--- config.mk ---
export PLATFORM = ihp-sg13g2
export DESIGN_NAME = multdiv_ctrl_flat
export DESIGN_NICKNAME = d
export VERILOG_FILES = /design/src/rtl/multdiv_ctrl_if.sv /design/src/rtl/multdiv_ctrl.sv /design/src/flat_wrapper.sv
export SDC_FILE = /design/constraint.sdc
export NUM_CORES = 1
export LEC_CHECK = 0
export CORE_UTILIZATION = 29
export DETAILED_ROUTE_END_ITERATION = 7
export DONT_BUFFER_PORTS = 1
export PLACE_DENSITY = 0.47
export SLEW_MARGIN = 5
export SYNTH_ARGS = -nofsm -noshare
export SYNTH_HDL_FRONTEND = slang
export SYNTH_SLANG_ARGS = --single-unit
--- constraint.sdc ---
create_clock -name clock -period 1 [get_ports clock]
set_input_delay 0.1 -clock clock [delete_from_list [all_inputs] [get_ports clock]]
set_output_delay 0.1 -clock clock [all_outputs]
set_load 0.02 [all_outputs]
--- src/rtl/multdiv_ctrl_if.sv ---
// Bundle between the X-stage sequencer, the pipeline control and the shared multiplier/divider.
// master: the sequencer; slave: the pipeline and multdiv side that drive it.
interface multdiv_ctrl_if;
    logic [31:0] instruction_x;
    logic        valid_x;
    logic        flush_x;
    logic [31:0] operand_a;
    logic [31:0] operand_b;
    logic [31:0] md_result;
    logic        md_ready;
    logic        md_exception;
    logic        ctrl_mult;
    logic        ctrl_div;
    logic [31:0] md_a;
    logic [31:0] md_b;
    logic        stall;
    logic        result_valid;
    logic [31:0] result_out;
    logic [4:0]  rd_out;
    logic        exc_out;
    logic [31:0] rstatus_code;
    logic        busy;

    modport master (
        input  instruction_x, valid_x, flush_x, operand_a, operand_b,
               md_result, md_ready, md_exception,
        output ctrl_mult, ctrl_div, md_a, md_b, stall, result_valid,
               result_out, rd_out, exc_out, rstatus_code, busy
    );

    modport slave (
        output instruction_x, valid_x, flush_x, operand_a, operand_b,
               md_result, md_ready, md_exception,
        input  ctrl_mult, ctrl_div, md_a, md_b, stall, result_valid,
               result_out, rd_out, exc_out, rstatus_code, busy
    );
endinterface

--- src/rtl/multdiv_ctrl.sv ---
// Execute-stage sequencer: launches mul/div on the shared multi-cycle unit, stalls the
// pipeline until ready or timeout, then presents the result for one cycle.
module multdiv_ctrl #(
    parameter int unsigned TIMEOUT = 40
) (
    input  logic                 clock,
    input  logic                 reset,
    multdiv_ctrl_if.master       io_md
);
    localparam int unsigned CNT_W   = $clog2(TIMEOUT + 1);
    localparam int unsigned XLEN    = 32;
    localparam int unsigned RD_W    = 5;
    localparam logic [4:0]  ALU_MUL = 5'b00110;
    localparam logic [4:0]  ALU_DIV = 5'b00111;

    typedef enum logic [1:0] {
        S_IDLE  = 2'd0,
        S_START = 2'd1,
        S_WAIT  = 2'd2,
        S_DONE  = 2'd3
    } state_t;

    state_t            r_state;
    state_t            w_state_nxt;
    logic              r_op_div,       w_op_div_nxt;
    logic [XLEN-1:0]   r_md_a,         w_md_a_nxt;
    logic [XLEN-1:0]   r_md_b,         w_md_b_nxt;
    logic [RD_W-1:0]   r_rd,           w_rd_nxt;
    logic [XLEN-1:0]   r_result,       w_result_nxt;
    logic              r_exc,          w_exc_nxt;
    logic [XLEN-1:0]   r_rstatus,      w_rstatus_nxt;
    logic [CNT_W-1:0]  r_cnt,          w_cnt_nxt;
    logic              r_ctrl_mult,    w_ctrl_mult_nxt;
    logic              r_ctrl_div,     w_ctrl_div_nxt;
    logic              r_result_valid, w_result_valid_nxt;
    logic              r_busy,         w_busy_nxt;

    logic              w_rtype;
    logic              w_is_mul;
    logic              w_is_div;
    logic              w_launch;
    logic              w_timeout;
    logic [XLEN-1:0]   w_exc_code;
    logic              w_unused_instr_bits;

    // Decode; launch is gated by reset so stall drops the moment reset asserts
    assign w_rtype    = (io_md.instruction_x[31:27] == 5'b00000);
    assign w_is_mul   = w_rtype && (io_md.instruction_x[6:2] == ALU_MUL);
    assign w_is_div   = w_rtype && (io_md.instruction_x[6:2] == ALU_DIV);
    assign w_launch   = reset && (r_state == S_IDLE) && io_md.valid_x && !io_md.flush_x
                        && (w_is_mul || w_is_div);
    assign w_timeout  = (r_cnt == CNT_W'(TIMEOUT - 1));
    assign w_exc_code = r_op_div ? XLEN'(5) : XLEN'(4);

    assign w_unused_instr_bits = ^{io_md.instruction_x[21:7], io_md.instruction_x[1:0]};

    // State register and all registered outputs
    always_ff @(posedge clock or negedge reset) begin
        if (!reset) begin
            r_state        <= S_IDLE;
            r_op_div       <= 1'b0;
            r_md_a         <= '0;
            r_md_b         <= '0;
            r_rd           <= '0;
            r_result       <= '0;
            r_exc          <= 1'b0;
            r_rstatus      <= '0;
            r_cnt          <= '0;
            r_ctrl_mult    <= 1'b0;
            r_ctrl_div     <= 1'b0;
            r_result_valid <= 1'b0;
            r_busy         <= 1'b0;
        end else begin
            r_state        <= w_state_nxt;
            r_op_div       <= w_op_div_nxt;
            r_md_a         <= w_md_a_nxt;
            r_md_b         <= w_md_b_nxt;
            r_rd           <= w_rd_nxt;
            r_result       <= w_result_nxt;
            r_exc          <= w_exc_nxt;
            r_rstatus      <= w_rstatus_nxt;
            r_cnt          <= w_cnt_nxt;
            r_ctrl_mult    <= w_ctrl_mult_nxt;
            r_ctrl_div     <= w_ctrl_div_nxt;
            r_result_valid <= w_result_valid_nxt;
            r_busy         <= w_busy_nxt;
        end
    end

    // Next state and next registered outputs
    always_comb begin
        w_state_nxt        = r_state;
        w_op_div_nxt       = r_op_div;
        w_md_a_nxt         = r_md_a;
        w_md_b_nxt         = r_md_b;
        w_rd_nxt           = r_rd;
        w_result_nxt       = r_result;
        w_exc_nxt          = r_exc;
        w_rstatus_nxt      = r_rstatus;
        w_cnt_nxt          = r_cnt;
        w_ctrl_mult_nxt    = 1'b0;
        w_ctrl_div_nxt     = 1'b0;
        w_result_valid_nxt = 1'b0;

        case (r_state)
            S_IDLE: begin
                if (w_launch) begin
                    w_md_a_nxt      = io_md.operand_a;
                    w_md_b_nxt      = io_md.operand_b;
                    w_rd_nxt        = io_md.instruction_x[26:22];
                    w_op_div_nxt    = w_is_div;
                    w_ctrl_mult_nxt = !w_is_div;
                    w_ctrl_div_nxt  = w_is_div;
                    w_state_nxt     = S_START;
                end
            end
            S_START: begin
                w_cnt_nxt   = '0;
                w_state_nxt = S_WAIT;
            end
            S_WAIT: begin
                w_cnt_nxt = r_cnt + CNT_W'(1);
                if (io_md.md_ready) begin
                    w_result_nxt       = io_md.md_result;
                    w_exc_nxt          = io_md.md_exception;
                    w_rstatus_nxt      = io_md.md_exception ? w_exc_code : '0;
                    w_result_valid_nxt = 1'b1;
                    w_state_nxt        = S_DONE;
                end else if (w_timeout) begin
                    w_result_nxt       = '0;
                    w_exc_nxt          = 1'b1;
                    w_rstatus_nxt      = w_exc_code;
                    w_result_valid_nxt = 1'b1;
                    w_state_nxt        = S_DONE;
                end
            end
            S_DONE: begin
                // exception status is only meaningful alongside the completion strobe
                w_exc_nxt     = 1'b0;
                w_rstatus_nxt = '0;
                w_state_nxt   = S_IDLE;
            end
            default: w_state_nxt = S_IDLE;
        endcase

        w_busy_nxt = (w_state_nxt != S_IDLE);
    end

    assign io_md.stall        = w_launch || (r_state == S_START) || (r_state == S_WAIT);
    assign io_md.busy         = r_busy;
    assign io_md.ctrl_mult    = r_ctrl_mult;
    assign io_md.ctrl_div     = r_ctrl_div;
    assign io_md.md_a         = r_md_a;
    assign io_md.md_b         = r_md_b;
    assign io_md.result_valid = r_result_valid;
    assign io_md.result_out   = r_result;
    assign io_md.rd_out       = r_rd;
    assign io_md.exc_out      = r_exc;
    assign io_md.rstatus_code = r_rstatus;
endmodule

--- src/flat_wrapper.sv ---
// flat-port wrapper written by rule: the top's interface ports become plain ports
module multdiv_ctrl_flat 
#(
    parameter int unsigned TIMEOUT = 40
)
  (clock, reset, io_md_instruction_x, io_md_valid_x, io_md_flush_x, io_md_operand_a, io_md_operand_b, io_md_md_result, io_md_md_ready, io_md_md_exception, io_md_ctrl_mult, io_md_ctrl_div, io_md_md_a, io_md_md_b, io_md_stall, io_md_result_valid, io_md_result_out, io_md_rd_out, io_md_exc_out, io_md_rstatus_code, io_md_busy);
  multdiv_ctrl_if io_md_i ();
  input  logic clock;
  input  logic reset;
  input wire logic [$bits(io_md_i.instruction_x)-1:0] io_md_instruction_x;
  input wire logic [$bits(io_md_i.valid_x)-1:0] io_md_valid_x;
  input wire logic [$bits(io_md_i.flush_x)-1:0] io_md_flush_x;
  input wire logic [$bits(io_md_i.operand_a)-1:0] io_md_operand_a;
  input wire logic [$bits(io_md_i.operand_b)-1:0] io_md_operand_b;
  input wire logic [$bits(io_md_i.md_result)-1:0] io_md_md_result;
  input wire logic [$bits(io_md_i.md_ready)-1:0] io_md_md_ready;
  input wire logic [$bits(io_md_i.md_exception)-1:0] io_md_md_exception;
  output wire logic [$bits(io_md_i.ctrl_mult)-1:0] io_md_ctrl_mult;
  output wire logic [$bits(io_md_i.ctrl_div)-1:0] io_md_ctrl_div;
  output wire logic [$bits(io_md_i.md_a)-1:0] io_md_md_a;
  output wire logic [$bits(io_md_i.md_b)-1:0] io_md_md_b;
  output wire logic [$bits(io_md_i.stall)-1:0] io_md_stall;
  output wire logic [$bits(io_md_i.result_valid)-1:0] io_md_result_valid;
  output wire logic [$bits(io_md_i.result_out)-1:0] io_md_result_out;
  output wire logic [$bits(io_md_i.rd_out)-1:0] io_md_rd_out;
  output wire logic [$bits(io_md_i.exc_out)-1:0] io_md_exc_out;
  output wire logic [$bits(io_md_i.rstatus_code)-1:0] io_md_rstatus_code;
  output wire logic [$bits(io_md_i.busy)-1:0] io_md_busy;
  assign io_md_i.instruction_x = io_md_instruction_x;
  assign io_md_i.valid_x = io_md_valid_x;
  assign io_md_i.flush_x = io_md_flush_x;
  assign io_md_i.operand_a = io_md_operand_a;
  assign io_md_i.operand_b = io_md_operand_b;
  assign io_md_i.md_result = io_md_md_result;
  assign io_md_i.md_ready = io_md_md_ready;
  assign io_md_i.md_exception = io_md_md_exception;
  assign io_md_ctrl_mult = io_md_i.ctrl_mult;
  assign io_md_ctrl_div = io_md_i.ctrl_div;
  assign io_md_md_a = io_md_i.md_a;
  assign io_md_md_b = io_md_i.md_b;
  assign io_md_stall = io_md_i.stall;
  assign io_md_result_valid = io_md_i.result_valid;
  assign io_md_result_out = io_md_i.result_out;
  assign io_md_rd_out = io_md_i.rd_out;
  assign io_md_exc_out = io_md_i.exc_out;
  assign io_md_rstatus_code = io_md_i.rstatus_code;
  assign io_md_busy = io_md_i.busy;
  multdiv_ctrl #(.TIMEOUT(TIMEOUT)) u_core (.clock(clock), .reset(reset), .io_md(io_md_i));
endmodule
# Word level (Yosys, flattened, before mapping)
# Index checks and enable logic that the tools add are counted.
[word_totals]
reg_bits = 147
out_inout_bits = 139
inputBits = 134
word_cells = 63
[op_classes]
n_reduce_logical = 20
eq_ne = 7
n_addsub = 1
n_mux = 22
[ops]
columns = ["operator", "n"]
rows = [
  ["32-bit two-way mux", 5],
  ["32-bit one-hot mux with 2 select lines", 1],
  ["6-bit one-hot mux with 2 select lines", 1],
  ["5-bit by 3-bit == test with 1-bit output, second input constant", 2],
  ["1-bit two-way mux", 10],
  ["2-bit one-hot mux with 4 select lines", 1],
  ["2-bit nonzero test", 4],
  ["6-bit by 1-bit adder with 6-bit output, second input constant", 1],
  ["6-bit == test, second input constant", 1],
  ["1-bit logical AND", 6],
  ["2-bit two-way mux", 3],
  ["2-bit AND reduction", 3],
  ["5-bit logical NOT", 1],
  ["2-bit == test, second input constant", 2],
  ["1-bit logical OR", 3],
  ["3-bit by 2-bit != test with 1-bit output, second input constant", 1],
  ["2-bit by 1-bit == test with 1-bit output, second input constant", 1],
  ["1-bit logical NOT", 2],
  ["2-bit logical NOT", 1],
  ["1-bit one-hot mux with 2 select lines", 1],
]

# Longest topological paths before layout
# Gate-level depths: netlist of the first run.
[logic_depth]
depth_word = 8
ltp_mapped = 7
ltp_nobuf = 4

# Least setup slack after synthesis of the first run
# No wires, ideal clock.
[synth_path]
path_type = "register to register"
start = "register u_core.r_cnt[1]"
end = "register u_core.r_result[25], in the netlist u_core.io_md.result_out[25]"
synth_period_minus_slack_ns = 0.997
arrival_time_ns = 0.879
required_ns = 0.881
path_buffers = 1
setup_time_ns = 0.119
setup_slack_ns = 0.003
path_stages_with_launch = 6
path_cell_list = "dfrbpq_1 nand3_1 nor2_2 a21oi_2 buf_8 a21o_1"
[synth_between]
elab_chain_cells = 3
[synth_lines]
columns = ["item", "line_no", "text"]
rows = [
  ["from (decl)", "multdiv_ctrl.sv:32", "logic [CNT_W-1:0] r_cnt, w_cnt_nxt;"],
  ["from (signal assigned)", "multdiv_ctrl.sv:82", "r_cnt <= w_cnt_nxt;"],
  ["6-bit == test", "multdiv_ctrl.sv:52", "assign w_timeout = (r_cnt == CNT_W'(TIMEOUT - 1));"],
  ["2-bit nonzero test (no line)", "n/a", ""],
  ["2-bit AND reduction (no line)", "n/a", ""],
  ["to (signal assigned)", "multdiv_ctrl.sv:79", "r_result <= w_result_nxt;"],
  ["to (decl)", "multdiv_ctrl.sv:29", "logic [XLEN-1:0] r_result, w_result_nxt;"],
]
# No other way between the ends.
# A chain may end at the register's enable or synchronous reset.

# Worst setup path in the final report of the first run
[layout_path]
start = "register u_core.r_state[0]"
end = "output io_md_stall"
[layout_between]
elab_chain_cells = 7
elab_cells_between_ends = 9
classes_between = "eq/ne (2); reduce/logical (7)"
[layout_lines]
columns = ["item", "line_no", "text"]
rows = [
  ["from (decl)", "multdiv_ctrl.sv:23", "state_t r_state;"],
  ["from (signal assigned)", "multdiv_ctrl.sv:74", "r_state <= w_state_nxt;"],
  ["2-bit logical NOT", "multdiv_ctrl.sv:50", "assign w_launch = reset && (r_state == S_IDLE) && io_md.valid_x && !io_md.flush_x"],
  ["1-bit logical AND (3 in a row)", "multdiv_ctrl.sv:50", ""],
  ["1-bit logical AND", "multdiv_ctrl.sv:51", "&& (w_is_mul || w_is_div);"],
  ["1-bit logical OR", "multdiv_ctrl.sv:149", "assign io_md.stall = w_launch || (r_state == S_START) || (r_state == S_WAIT);"],
  ["1-bit logical OR *", "multdiv_ctrl.sv:149", ""],
  ["to (decl)", "flat_wrapper.sv:22", "output wire logic [$bits(io_md_i.stall)-1:0] io_md_stall;"],
]
# Mark *: on every way between the ends. The rest lies on a longest branch, timed or not.

==> metrics.md, run 1 <==
| Metric | Value |
|---|---|
| Outcome | `complete, but fails checks` |
| Failing checks | `negative hold slack, max-fanout violations, negative setup slack` |
| Share of cells above drive strength 1 | `17.3%` |
| WP data required | `0.90 ns` |
| Pwr Density | `1260 mW/mm^2` |
| Clock Tree Buf Depth | `3` |
| Post-Route WL | `21400 microns` |
| TritonCTS clock tree | `built` |
| Relative slew slack | `92.3%` |
| Element type at the critical path end | `primary output` |
| Area Overhead vs Synth | `48.1%` |
| Vias per cell | `5.81` |
| YS warnings | `1` |
| Detailed placement HPWL | `14500 microns` |
| Final total power | `16.6 mW` |
| Worst slew pin tran | `0.194 ns` |
| Nets | `701` |
| Root Buffer | `buf_8` |
| Initial Utilization | `29.9%` |
| Tap Cells | `0` |
| Max frequency | `0.877 GHz` |
| # DRC | `0` |
| Clk sink count | `116` |
| Clock Skew | `0.00507 ns` |
| Delay-heaviest family, CP | `buffers and inverters` |
| Final std cells w/o fill | `577` |
| Final GP Congestion | `0.609` |
| Synthesized cell area | `0.00888 sq mm` |
| First-pass GRT wire length | `30800 microns` |
| Final hold slack | `-0.149 ns` |
| Initial antenna violation count | `0` |
| I/O Buffers | `0` |
| CTS buffer count | `49` |
| Final Hold Vio Count | `116` |
| DR iter-0 viols | `93` |
| Arr. time, crit path | `1.04 ns` |
| Synth Flop Type | `dfrbpq_1` |
| Register area share after synthesis | `64.0%` |
| Ranking of synthesized cells by area | `dfrbpq_1 (64%), mux2_1 (14%), a21o_1 (4.7%)` |
| CP Class | `reg -> out` |
| Worst-Skew Late Latency | `0.36 ns` |
| Critical path, cell by cell | `buf_2, xor2_1, or2_1, buf_8` |
| Setup slack, reg-to-reg | `-0.14 ns` |
| Die area | `0.0441 sq mm` |
| Final Cycle Share | `114%` |
| GR Overflow Total | `0` |
| Number of I/O pins | `273` |
| Leakage | `1190 nW` |
| Distinct cells, synth | `26` |
| Worst stage delay on the critical path | `0.19 ns` |
| Rows | `45` |
| Worst setup startpoint | `u_core.r_state[0]` |
| Clock-pin slew on the worst setup and hold paths | `0.02 ns` |
| Vias in the first global route | `3725` |
| Slowest-stage cell, CP | `dfrbpq_2` |
| Synth cell count leaders | `dfrbpq_1 (116), mux2_1 (70), buf_1 (36)` |
| Drt pass-1 iters | `4` |
| H-Tree Depth | `5` |
| Bufs and invs on worst path | `2` |
| Via Count | `3351` |
| Setup violators final | `84` |
| Post-synth top area cell | `dfrbpq_1` |
| Slew Limit Fails | `0` |
| Routed length per placed instance | `37.0 microns` |
| Most common cell in the netlist | `dfrbpq_1` |
| Worst Setup Start Kind | `register` |
| Post-layout min period | `1.14 ns` |
| N_diodes | `0` |
| Post-route setup slack | `-0.140 ns` |
| Core area | `0.0297 sq mm` |
| Worst Path Max Fanout | `7` |
| Cells after DPL | `392` |
| RSZ-0062 raised after global routing | `yes` |
| Cell count after synthesis | `362` |
| Die span in x | `210 microns` |
| Final core utilization | `44.3%` |
| Die H | `210 microns` |
| Peak supply drop | `13.7 mV` |
| Pin count of the biggest net entering global routing | `118` |
| Antenna viol nets, final | `0` |
| Max-fanout violation count | `1` |
| Total global-route track usage | `6.31%` |
| Avg Inst Size Synth | `24.5 sq um` |
| Total of flip-flops plus latches after synthesis | `116` |
| Critical R2R Launch | `u_core.r_state[1]` |
| Max-Cap Viols | `0` |
| HP Class | `in -> async` |
| Synth top area share | `64.0%` |
==> state kept, by name (all words and copies together) (netlist names) <==
| name | flops |
|---|---|
| u_core.r_cnt | 6 |
| u_core.io_md.ctrl_mult | 1 |
| u_core.io_md.md_b | 32 |
| u_core.io_md.rd_out | 5 |
| u_core.io_md.ctrl_div | 1 |
| u_core.io_md.result_out | 32 |
| u_core.io_md.busy | 1 |
| u_core.r_op_div | 1 |
| u_core.io_md.result_valid | 1 |
| u_core.io_md.md_a | 32 |
| u_core.io_md.rstatus_code | 2 |
| u_core.r_state | 2 |
==> metrics by stage <==
step / cell area (sq um) / setup WS, ns / TNS [ns] / hold slack, ns
after floorplan: 9090 / 0.00259 / 0 / 0.153
after global placement: 9200 / -0.181 / -11.51 / 0.157
after detailed placement: 9200 / -0.218 / -13.39 / 0.156
after CTS: 12700 / -0.192 / -10.60 / -0.125
after global routing: 13200 / -0.236 / -15.34 / -0.149
final: 13200 / -0.140 / -8.31 / -0.149
==> power breakdown <==
part	total [mW]	switching, mW	internal [mW]
sequential	8.14	0.769	7.37
clock	6.65	1.88	4.77
combinational	1.82	0.723	1.09
total	16.6	3.38	13.2
==> layer usage <==
layer	global-route usage (%)	wire [microns]
Metal2	15.0	11300
Metal4	0	126
Metal3	10.6	9980
Metal5	0	0
==> final timing paths <==
| path | to | depth (start not counted) |
|---|---|---|
| min reg2reg | u_core.io_md.rstatus_code[0] | 2 |
| min in group clock | u_core.io_md.rstatus_code[0] | 4 |
| max | io_md_stall | 4 |
| max reg2reg | u_core.io_md.md_a[10] | 8 |
| max in group asynchronous | u_core.io_md.result_valid | 0 |
| min | u_core.io_md.md_a[18] | 0 |
==> cell type report <==
cell class                      count  area (sq um)
Fill cell                        1610         16600
Sequential cell                   116          5690
Timing Repair Buffer              173          3140
Multi-Input combinational cell    189          2500
Clock buffer                       49          1500
Tie cell                           30           218
Clock inverter                     12          65.3
Inverter                            8          43.5
==> logic make-up (layout without fill, tap and decap cells) <==
group           Yosys count  count (layout)  synth area share, %
simple gates             69              69                 7.09
buf+inv                  56             242                 7.99
xor+xnor                  1               1                0.163
compound gates           49              49                 6.41
mux                      70              70                 14.3
other cells               1              30               0.0817
flops                   116             116                 64.0
==> layout by cell type, fill, tap and decap left out, types with 2 or more instances in the layout <==
| cell | instances |
|---|---|
| buf_4 | 6 |
| buf_1 | 27 |
| nor2_2 | 3 |
| a21oi_1 | 5 |
| and2_1 | 34 |
| mux2_1 | 70 |
| dfrbpq_2 | 2 |
| inv_1 | 20 |
| nor2b_1 | 2 |
| buf_8 | 42 |
| nor2_1 | 2 |
| tielo | 30 |
| buf_2 | 7 |
| o21ai_1 | 10 |
| dlygate4sd3_1 | 105 |
| dfrbpq_1 | 114 |
| nand2b_1 | 4 |
| a21o_1 | 33 |
| buf_16 | 35 |
| nor3_1 | 4 |
| nand3_1 | 5 |
| nand2_1 | 5 |
| nor4_1 | 4 |
==> timing repair <==
action                                  in CTS  in global routing
endpoints found under the hold margin      222                 91
pin swaps                                    2                  5
resized for setup                           22                 33
endpoints found under the setup margin     100                107
hold buffers                               101                  4
setup buffers                               17                  7
Power figures use the tool's default switching activity.
==> run 2, diff against run 1 <==
CELL_PAD_IN_SITES_DETAIL_PLACEMENT = 0   (was default)
CELL_PAD_IN_SITES_GLOBAL_PLACEMENT = 1   (was default)
PLACE_DENSITY = default   (was 0.47)
PLACE_DENSITY_LB_ADDON = 0.1   (was default)
==> run 2 against run 1 <==
  * The run still ends with negative hold slack, max-fanout violations, negative setup slack unresolved
  * Combinational power barely moved
  * Global-route usage about the same
  * Via count decreased by 1.3%
  * Clock power about the same
  * Design area shrank 2.2%
  * Critical endpoint unchanged
  * Die area did not move
  * Clock-buffer cell count did not move
  * Routed wire length down 1.9%
==> metrics.md, run 2 (same netlist as run 1, synthesis figures left out) <==
| Metric | Value |
|---|---|
| Outcome | `complete, but fails checks (unchanged)` |
| Failing checks | `negative hold slack, max-fanout violations, negative setup slack (unchanged)` |
| WP data required | `0.90 ns (about the same)` |
| Worst path depth | `6 (was 4)` |
| Most used cell, CP | `buf_8` |
| Worst stage delay on the critical path | `0.19 ns (about the same)` |
| GR Overflow Total | `0 (unchanged)` |
| FF-to-FF End | `u_core.io_md.md_a[4] (was u_core.io_md.md_a[10])` |
| Commonest non-fill, non-tap cell in the layout | `dfrbpq_1 (unchanged)` |
| Drt pass-1 iters | `4 (unchanged)` |
| H-Tree Depth | `5 (unchanged)` |
| Cells after DPL | `396 (was 392)` |
| Max-fanout violation count | `1 (unchanged)` |
| Vias in the first global route | `3680 (was 3725)` |
| DR iter-0 viols | `101 (was 93)` |
| Share of cells above drive strength 1 | `17.1% (was 17.3%)` |
| Final Hold Vio Count | `116 (unchanged)` |
| Clock Skew | `0.00507 ns (about the same)` |
| Nets | `704 (was 701)` |
| Final hold slack | `-0.157 ns (was -0.149 ns)` |
| Pin count of the biggest net entering global routing | `118 (unchanged)` |
| Max frequency | `0.821 GHz (was 0.877 GHz)` |
| Worst-Skew Late Latency | `0.37 ns (was 0.36 ns)` |
| Number of I/O pins | `273 (unchanged)` |
| Pwr Density | `1290 mW/mm^2 (was 1260 mW/mm^2)` |
| Clock-pin slew on the worst setup and hold paths | `0.02 ns (about the same)` |
| I/O Buffers | `0 (unchanged)` |
| Antenna viol nets, final | `0 (unchanged)` |
| Vias per cell | `5.70 (was 5.81)` |
| Worst slew pin tran | `0.211 ns (was 0.194 ns)` |
| Initial Utilization | `29.9% (unchanged)` |
| Die span in x | `210 microns (unchanged)` |
| Critical R2R Launch | `u_core.r_state[0] (was u_core.r_state[1])` |
| Clock Tree Buf Depth | `3 (unchanged)` |
| Area Overhead vs Synth | `44.9% (was 48.1%)` |
| Relative slew slack | `91.6% (was 92.3%)` |
| Bufs and invs on worst path | `3 (was 2)` |
| Max-Cap Viols | `0 (unchanged)` |
| Initial antenna violation count | `0 (unchanged)` |
| Via Count | `3308 (was 3351)` |
| CP Class | `reg -> out (unchanged)` |
| N_diodes | `0 (unchanged)` |
| Area of the multi-input gates | `0.00251 sq mm (was 0.00250 sq mm)` |
| Die area | `0.0441 sq mm (unchanged)` |
| Delay-heaviest family, CP | `simple AND/OR/NAND/NOR gates (was buffers and inverters)` |
| RSZ-0062 raised after global routing | `yes (unchanged)` |
| Critical path, cell by cell | `nor2_2, and4_2, buf_8, buf_16, or2_1, buf_8 (was buf_2, xor2_1, or2_1, buf_8)` |
| Worst r2r path cells | `8 (unchanged)` |
| Final GP Congestion | `0.585 (was 0.609)` |
| Slowest-stage cell, CP | `dfrbpq_2 (unchanged)` |
| Leakage | `1190 nW (about the same)` |
| Total global-route track usage | `6.32% (was 6.31%)` |
| Clk sink count | `116 (unchanged)` |
| Post-Route WL | `21000 microns (was 21400 microns)` |
| Core area | `0.0297 sq mm (unchanged)` |
| Peak supply drop | `13.9 mV (was 13.7 mV)` |
| First-pass GRT wire length | `30500 microns (was 30800 microns)` |
| Fill cell count | `1666 (was 1610)` |
| Setup slack, reg-to-reg | `-0.14 ns (about the same)` |
| Setup violators final | `94 (was 84)` |
| Worst Path Max Fanout | `3 (was 7)` |
| Final std cells w/o fill | `580 (was 577)` |
| Tap Cells | `0 (unchanged)` |
| Final Cycle Share | `122% (was 114%)` |
| Detailed placement HPWL | `15000 microns (was 14500 microns)` |
| Rows | `45 (unchanged)` |
| Post-layout min period | `1.22 ns (was 1.14 ns)` |
| CTS buffer count | `49 (unchanged)` |
| Arr. time, crit path | `1.12 ns (was 1.04 ns)` |
| Die H | `210 microns (unchanged)` |
| Most frequent cells in the layout | `dfrbpq_1 (114), dlygate4sd3_1 (105), mux2_1 (70) (unchanged)` |
| Slew Limit Fails | `0 (unchanged)` |
| # DRC | `0 (unchanged)` |
| Routed length per placed instance | `36.2 microns (was 37.0 microns)` |
| TritonCTS clock tree | `built (unchanged)` |
| Post-route setup slack | `-0.218 ns (was -0.140 ns)` |
| Root Buffer | `buf_8 (unchanged)` |
| Element type at the critical path end | `primary output (unchanged)` |
| Worst Setup Start Kind | `register (unchanged)` |
| Sequential cell area | `0.00569 sq mm (unchanged)` |
| HP Class | `in -> async (unchanged)` |
## run 2: worst max path at each step
stage                       from                           to  slack [ns]
2_1_floorplan    u_core.r_cnt[1]  u_core.io_md.result_out[25]       0.003
3_3_place_gp   u_core.r_state[1]  u_core.io_md.result_out[30]       -0.24
3_5_place_dp   u_core.r_state[1]  u_core.io_md.result_out[30]       -0.24
4_1_cts        u_core.r_state[0]                  io_md_stall       -0.29
5_1_grt        u_core.r_state[0]                  io_md_stall       -0.32
6_report       u_core.r_state[0]                  io_md_stall       -0.22
## run 2: final cells by class
cell class / count / area share [%]
tie cells: 30 / 1.69
inverters: 8 / 0.338
repair buffers: 176 / 22.1
clock inverters: 12 / 0.507
multi-input cells: 189 / 19.5
clock buffers: 49 / 11.7
flip-flops and latches: 116 / 44.2
## run 2: routing by layer
| metal | GRT usage (%) | wire length, microns | vias up |
|---|---|---|---|
| Metal5 | 0 | 0 | - |
| Metal2 | 15.0 | 10800 | 1574 |
| Metal3 | 10.7 | 9990 | 29 |
| Metal1 | - | - | 1705 |
| Metal4 | 0 | 212 | 0 |
## run 2: power breakdown
part	internal (mW)	switching, mW
combinational	1.11	0.683
clock	4.77	1.85
sequential	7.37	0.774
total	13.3	3.31
## run 2: what timing repair did
item | in CTS | in global routing
gates resized for setup | 29 | 7
setup endpoints to repair | 110 | 108
setup buffers | 11 | 10
hold endpoints to repair | 222 | 70
pin swaps | 4 | 4
hold buffers | 101 | 4
## run 2: worst register-to-register path: stages (launching register included)
cell and delay (ns):
dfrbpq_2 0.19, nor2_2 0.07, and4_2 0.19, buf_8 0.09
buf_1 0.08, buf_8 0.10, buf_16 0.08, buf_1 0.08
mux2_1 0.16
## run 2: per-stage QoR
stage / area, sq um / worst slack (ns) / utilization, % / setup TNS, ns / total power, mW
6_report: 12900 / -0.218 / 43.3 / -8.87 / 16.6
5_1_grt: 12900 / -0.318 / 43.3 / -16.79 / 17.2
4_1_cts: 12700 / -0.288 / 42.7 / -10.24 / 16.6
3_5_place_dp: 9210 / -0.245 / 31.0 / -19.94 / 9.55
3_3_place_gp: 9210 / -0.244 / 31.0 / -17.80 / 9.54
2_1_floorplan: 9090 / 0.00259 / - / 0 / 8.88
==> run 3, diff against run 2 <==
CELL_PAD_IN_SITES_GLOBAL_PLACEMENT = 2   (was 1)
==> run 3 against run 2 <==
  * The flow still finishes with violations (negative hold slack, max-fanout violations, negative setup slack)
  * Global-route usage up 0.053 points
  * Final cell count up 0.86%
  * Clock power about the same
  * Largest power group unchanged
  * Critical path type unchanged
  * Sequential power about the same
  * Utilization up 0.74 points
==> metrics.md, run 3 (same netlist as run 1, synthesis figures left out) <==
| Metric | Value |
|---|---|
| Outcome | `complete, but fails checks (unchanged)` |
| Failing checks | `negative hold slack, max-fanout violations, negative setup slack (unchanged)` |
| Core area | `0.0297 sq mm (unchanged)` |
| Total global-route track usage | `6.37% (was 6.32%)` |
| Vias per cell | `5.63 (was 5.70)` |
| Die span in x | `210 microns (unchanged)` |
| Worst r2r path cells | `9 (was 8)` |
| Number of I/O pins | `273 (unchanged)` |
| Most frequent cells in the layout | `dfrbpq_1 (113), dlygate4sd3_1 (106), mux2_1 (70) (was dfrbpq_1 (114), dlygate4sd3_1 (105), mux2_1 (70))` |
| GR Overflow Total | `0 (unchanged)` |
| Final Cycle Share | `128% (was 122%)` |
| Nets | `709 (was 704)` |
| Final hold slack | `-0.0323 ns (was -0.157 ns)` |
| Arr. time, crit path | `1.18 ns (was 1.12 ns)` |
| Initial antenna violation count | `0 (unchanged)` |
| Setup slack, reg-to-reg | `-0.26 ns (was -0.14 ns)` |
| Detailed placement HPWL | `15100 microns (was 15000 microns)` |
| Initial Utilization | `29.9% (unchanged)` |
| DR iter-0 viols | `115 (was 101)` |
| Most used cell, CP | `buf_16 (was buf_8)` |
| Post-route setup slack | `-0.276 ns (was -0.218 ns)` |
| Max frequency | `0.784 GHz (was 0.821 GHz)` |
| Max-Cap Viols | `0 (unchanged)` |
| FF-to-FF End | `u_core.io_md.md_b[27] (was u_core.io_md.md_a[4])` |
| N_diodes | `0 (unchanged)` |
| Critical R2R Launch | `u_core.r_state[1] (was u_core.r_state[0])` |
| Worst stage delay on the critical path | `0.21 ns (was 0.19 ns)` |
| Fill cell count | `1660 (was 1666)` |
| # DRC | `0 (unchanged)` |
| Pwr Density | `1270 mW/mm^2 (was 1290 mW/mm^2)` |
| Die area | `0.0441 sq mm (unchanged)` |
| Area Overhead vs Synth | `47.4% (was 44.9%)` |
| Final total power | `16.7 mW (was 16.6 mW)` |
| Final std cells w/o fill | `585 (was 580)` |
| Relative slew slack | `70.5% (was 91.6%)` |
| HP Class | `in -> async (unchanged)` |
| Clock-pin slew on the worst setup and hold paths | `0.03 ns (was 0.02 ns)` |
| Root Buffer | `buf_8 (unchanged)` |
| Worst Setup Start Kind | `register (unchanged)` |
| RSZ-0062 raised after global routing | `yes (unchanged)` |
| Clock Skew | `0.00394 ns (was 0.00507 ns)` |
| Peak supply drop | `21.2 mV (was 13.9 mV)` |
| Sum Neg Setup Slack | `-20.65 ns (was -8.87 ns)` |
| Clk sink count | `116 (unchanged)` |
| Drt pass-1 iters | `3 (was 4)` |
| Tap Cells | `0 (unchanged)` |
| Internal power | `13.3 mW (about the same)` |
| Post-layout min period | `1.28 ns (was 1.22 ns)` |
| First-pass GRT wire length | `30900 microns (was 30500 microns)` |
| Clock Tree Buf Depth | `3 (unchanged)` |
| Sw frac | `20.3% (was 20.0%)` |
| Worst Path Max Fanout | `2 (was 3)` |
| WP data required | `0.90 ns (about the same)` |
| Final Hold Vio Count | `46 (was 116)` |
| Routed length per placed instance | `37.0 microns (was 36.2 microns)` |
| Worst slew pin tran | `0.740 ns (was 0.211 ns)` |
| Clock share of power | `39.8% (was 40.0%)` |
| Logic pwr share | `11.5% (was 10.9%)` |
| Leakage | `1180 nW (was 1190 nW)` |
| Via Count | `3293 (was 3308)` |
| Post-Route WL | `21700 microns (was 21000 microns)` |
| Commonest non-fill, non-tap cell in the layout | `dfrbpq_1 (unchanged)` |
| Die H | `210 microns (unchanged)` |
| Final core utilization | `44.0% (was 43.3%)` |
| TritonCTS clock tree | `built (unchanged)` |
| Final GP Congestion | `0.609 (was 0.585)` |
| CTS buffer count | `49 (unchanged)` |
| CP Class | `reg -> out (unchanged)` |
| Setup violators final | `159 (was 94)` |
| Slew Limit Fails | `0 (unchanged)` |
| H-Tree Depth | `5 (unchanged)` |
| Max-fanout violation count | `4 (was 1)` |
| I/O Buffers | `0 (unchanged)` |
| Sequential power share | `48.8% (was 49.2%)` |
| Vias in the first global route | `3712 (was 3680)` |
| Critical path, cell by cell | `nor2_2, and4_2, buf_16, buf_16, or2_1, buf_8 (was nor2_2, and4_2, buf_8, buf_16, or2_1, buf_8)` |
| Cells after DPL | `394 (was 396)` |
| Pin count of the biggest net entering global routing | `118 (unchanged)` |
| Antenna viol nets, final | `0 (unchanged)` |
| Slowest-stage cell, CP | `and4_2 (was dfrbpq_2)` |
| Rows | `45 (unchanged)` |
| Element type at the critical path end | `primary output (unchanged)` |
| Share of cells above drive strength 1 | `17.8% (was 17.1%)` |
| Worst-Skew Late Latency | `0.37 ns (about the same)` |
| Net Switching | `3.40 mW (was 3.31 mW)` |
[run 3: area by class of cell]
class | instances | area (sq um) | share of cell area [%]
tie cells | 30 | 218 | 1.66
repair buffers | 181 | 3060 | 23.4
multi-input cells | 189 | 2510 | 19.2
clock buffers | 49 | 1500 | 11.5
inverters | 8 | 43.5 | 0.333
clock inverters | 12 | 65.3 | 0.499
flip-flops and latches | 116 | 5690 | 43.5
[run 3: power groups by stage]
stage	registers [mW]	clock network (mW)	logic, mW
3_3_place_gp	8.22	0	1.28
3_5_place_dp	8.21	0	1.30
5_1_grt	8.21	7.01	2.08
2_1_floorplan	8.00	0	0.884
6_report	8.14	6.64	1.91
4_1_cts	8.17	6.74	1.67
[run 3: routing by layer]
layer / GRT usage (%) / wire length [microns]
Metal2: 14.5 / 10600
Metal3: 11.3 / 11000
Metal4: 0 / 64
Metal5: 0 / 0
[run 3: worst max-delay path by stage]
stage | start | end | slack (ns) | cells after the start
4_1_cts | u_core.r_state[1] | io_md_stall | -0.33 | 6
6_report | u_core.r_state[1] | io_md_stall | -0.28 | 6
2_1_floorplan | u_core.r_cnt[1] | u_core.io_md.result_out[25] | 0.003 | 5
3_3_place_gp | reset | u_core.io_md.md_a[5] | -0.28 | 5
5_1_grt | u_core.r_state[1] | io_md_stall | -0.38 | 6
3_5_place_dp | reset | u_core.io_md.md_a[8] | -0.26 | 5
[run 3: per-stage QoR]
step | area (sq um) | setup WS, ns | hold WS, ns
finish | 13100 | -0.276 | -0.0323
global route | 13100 | -0.384 | 0.00467
CTS | 12700 | -0.334 | -0.129
detailed placement | 9150 | -0.257 | 0.158
global placement | 9150 | -0.276 | 0.155
floorplan | 9090 | 0.00259 | 0.153
[run 3: repair_timing]
action	4_1_cts	5_1_grt
pin swaps	2	5
endpoints found under the hold margin	222	55
setup endpoints to repair	110	112
hold buffers	101	7
resized for setup	25	24
setup buffers	18	10
[run 3: critical path: cells and delay by family (launching register included)]
kind	cells	cell delay [ns]
buf+inv	3	0.24
simple gates	3	0.38
flops	1	0.19
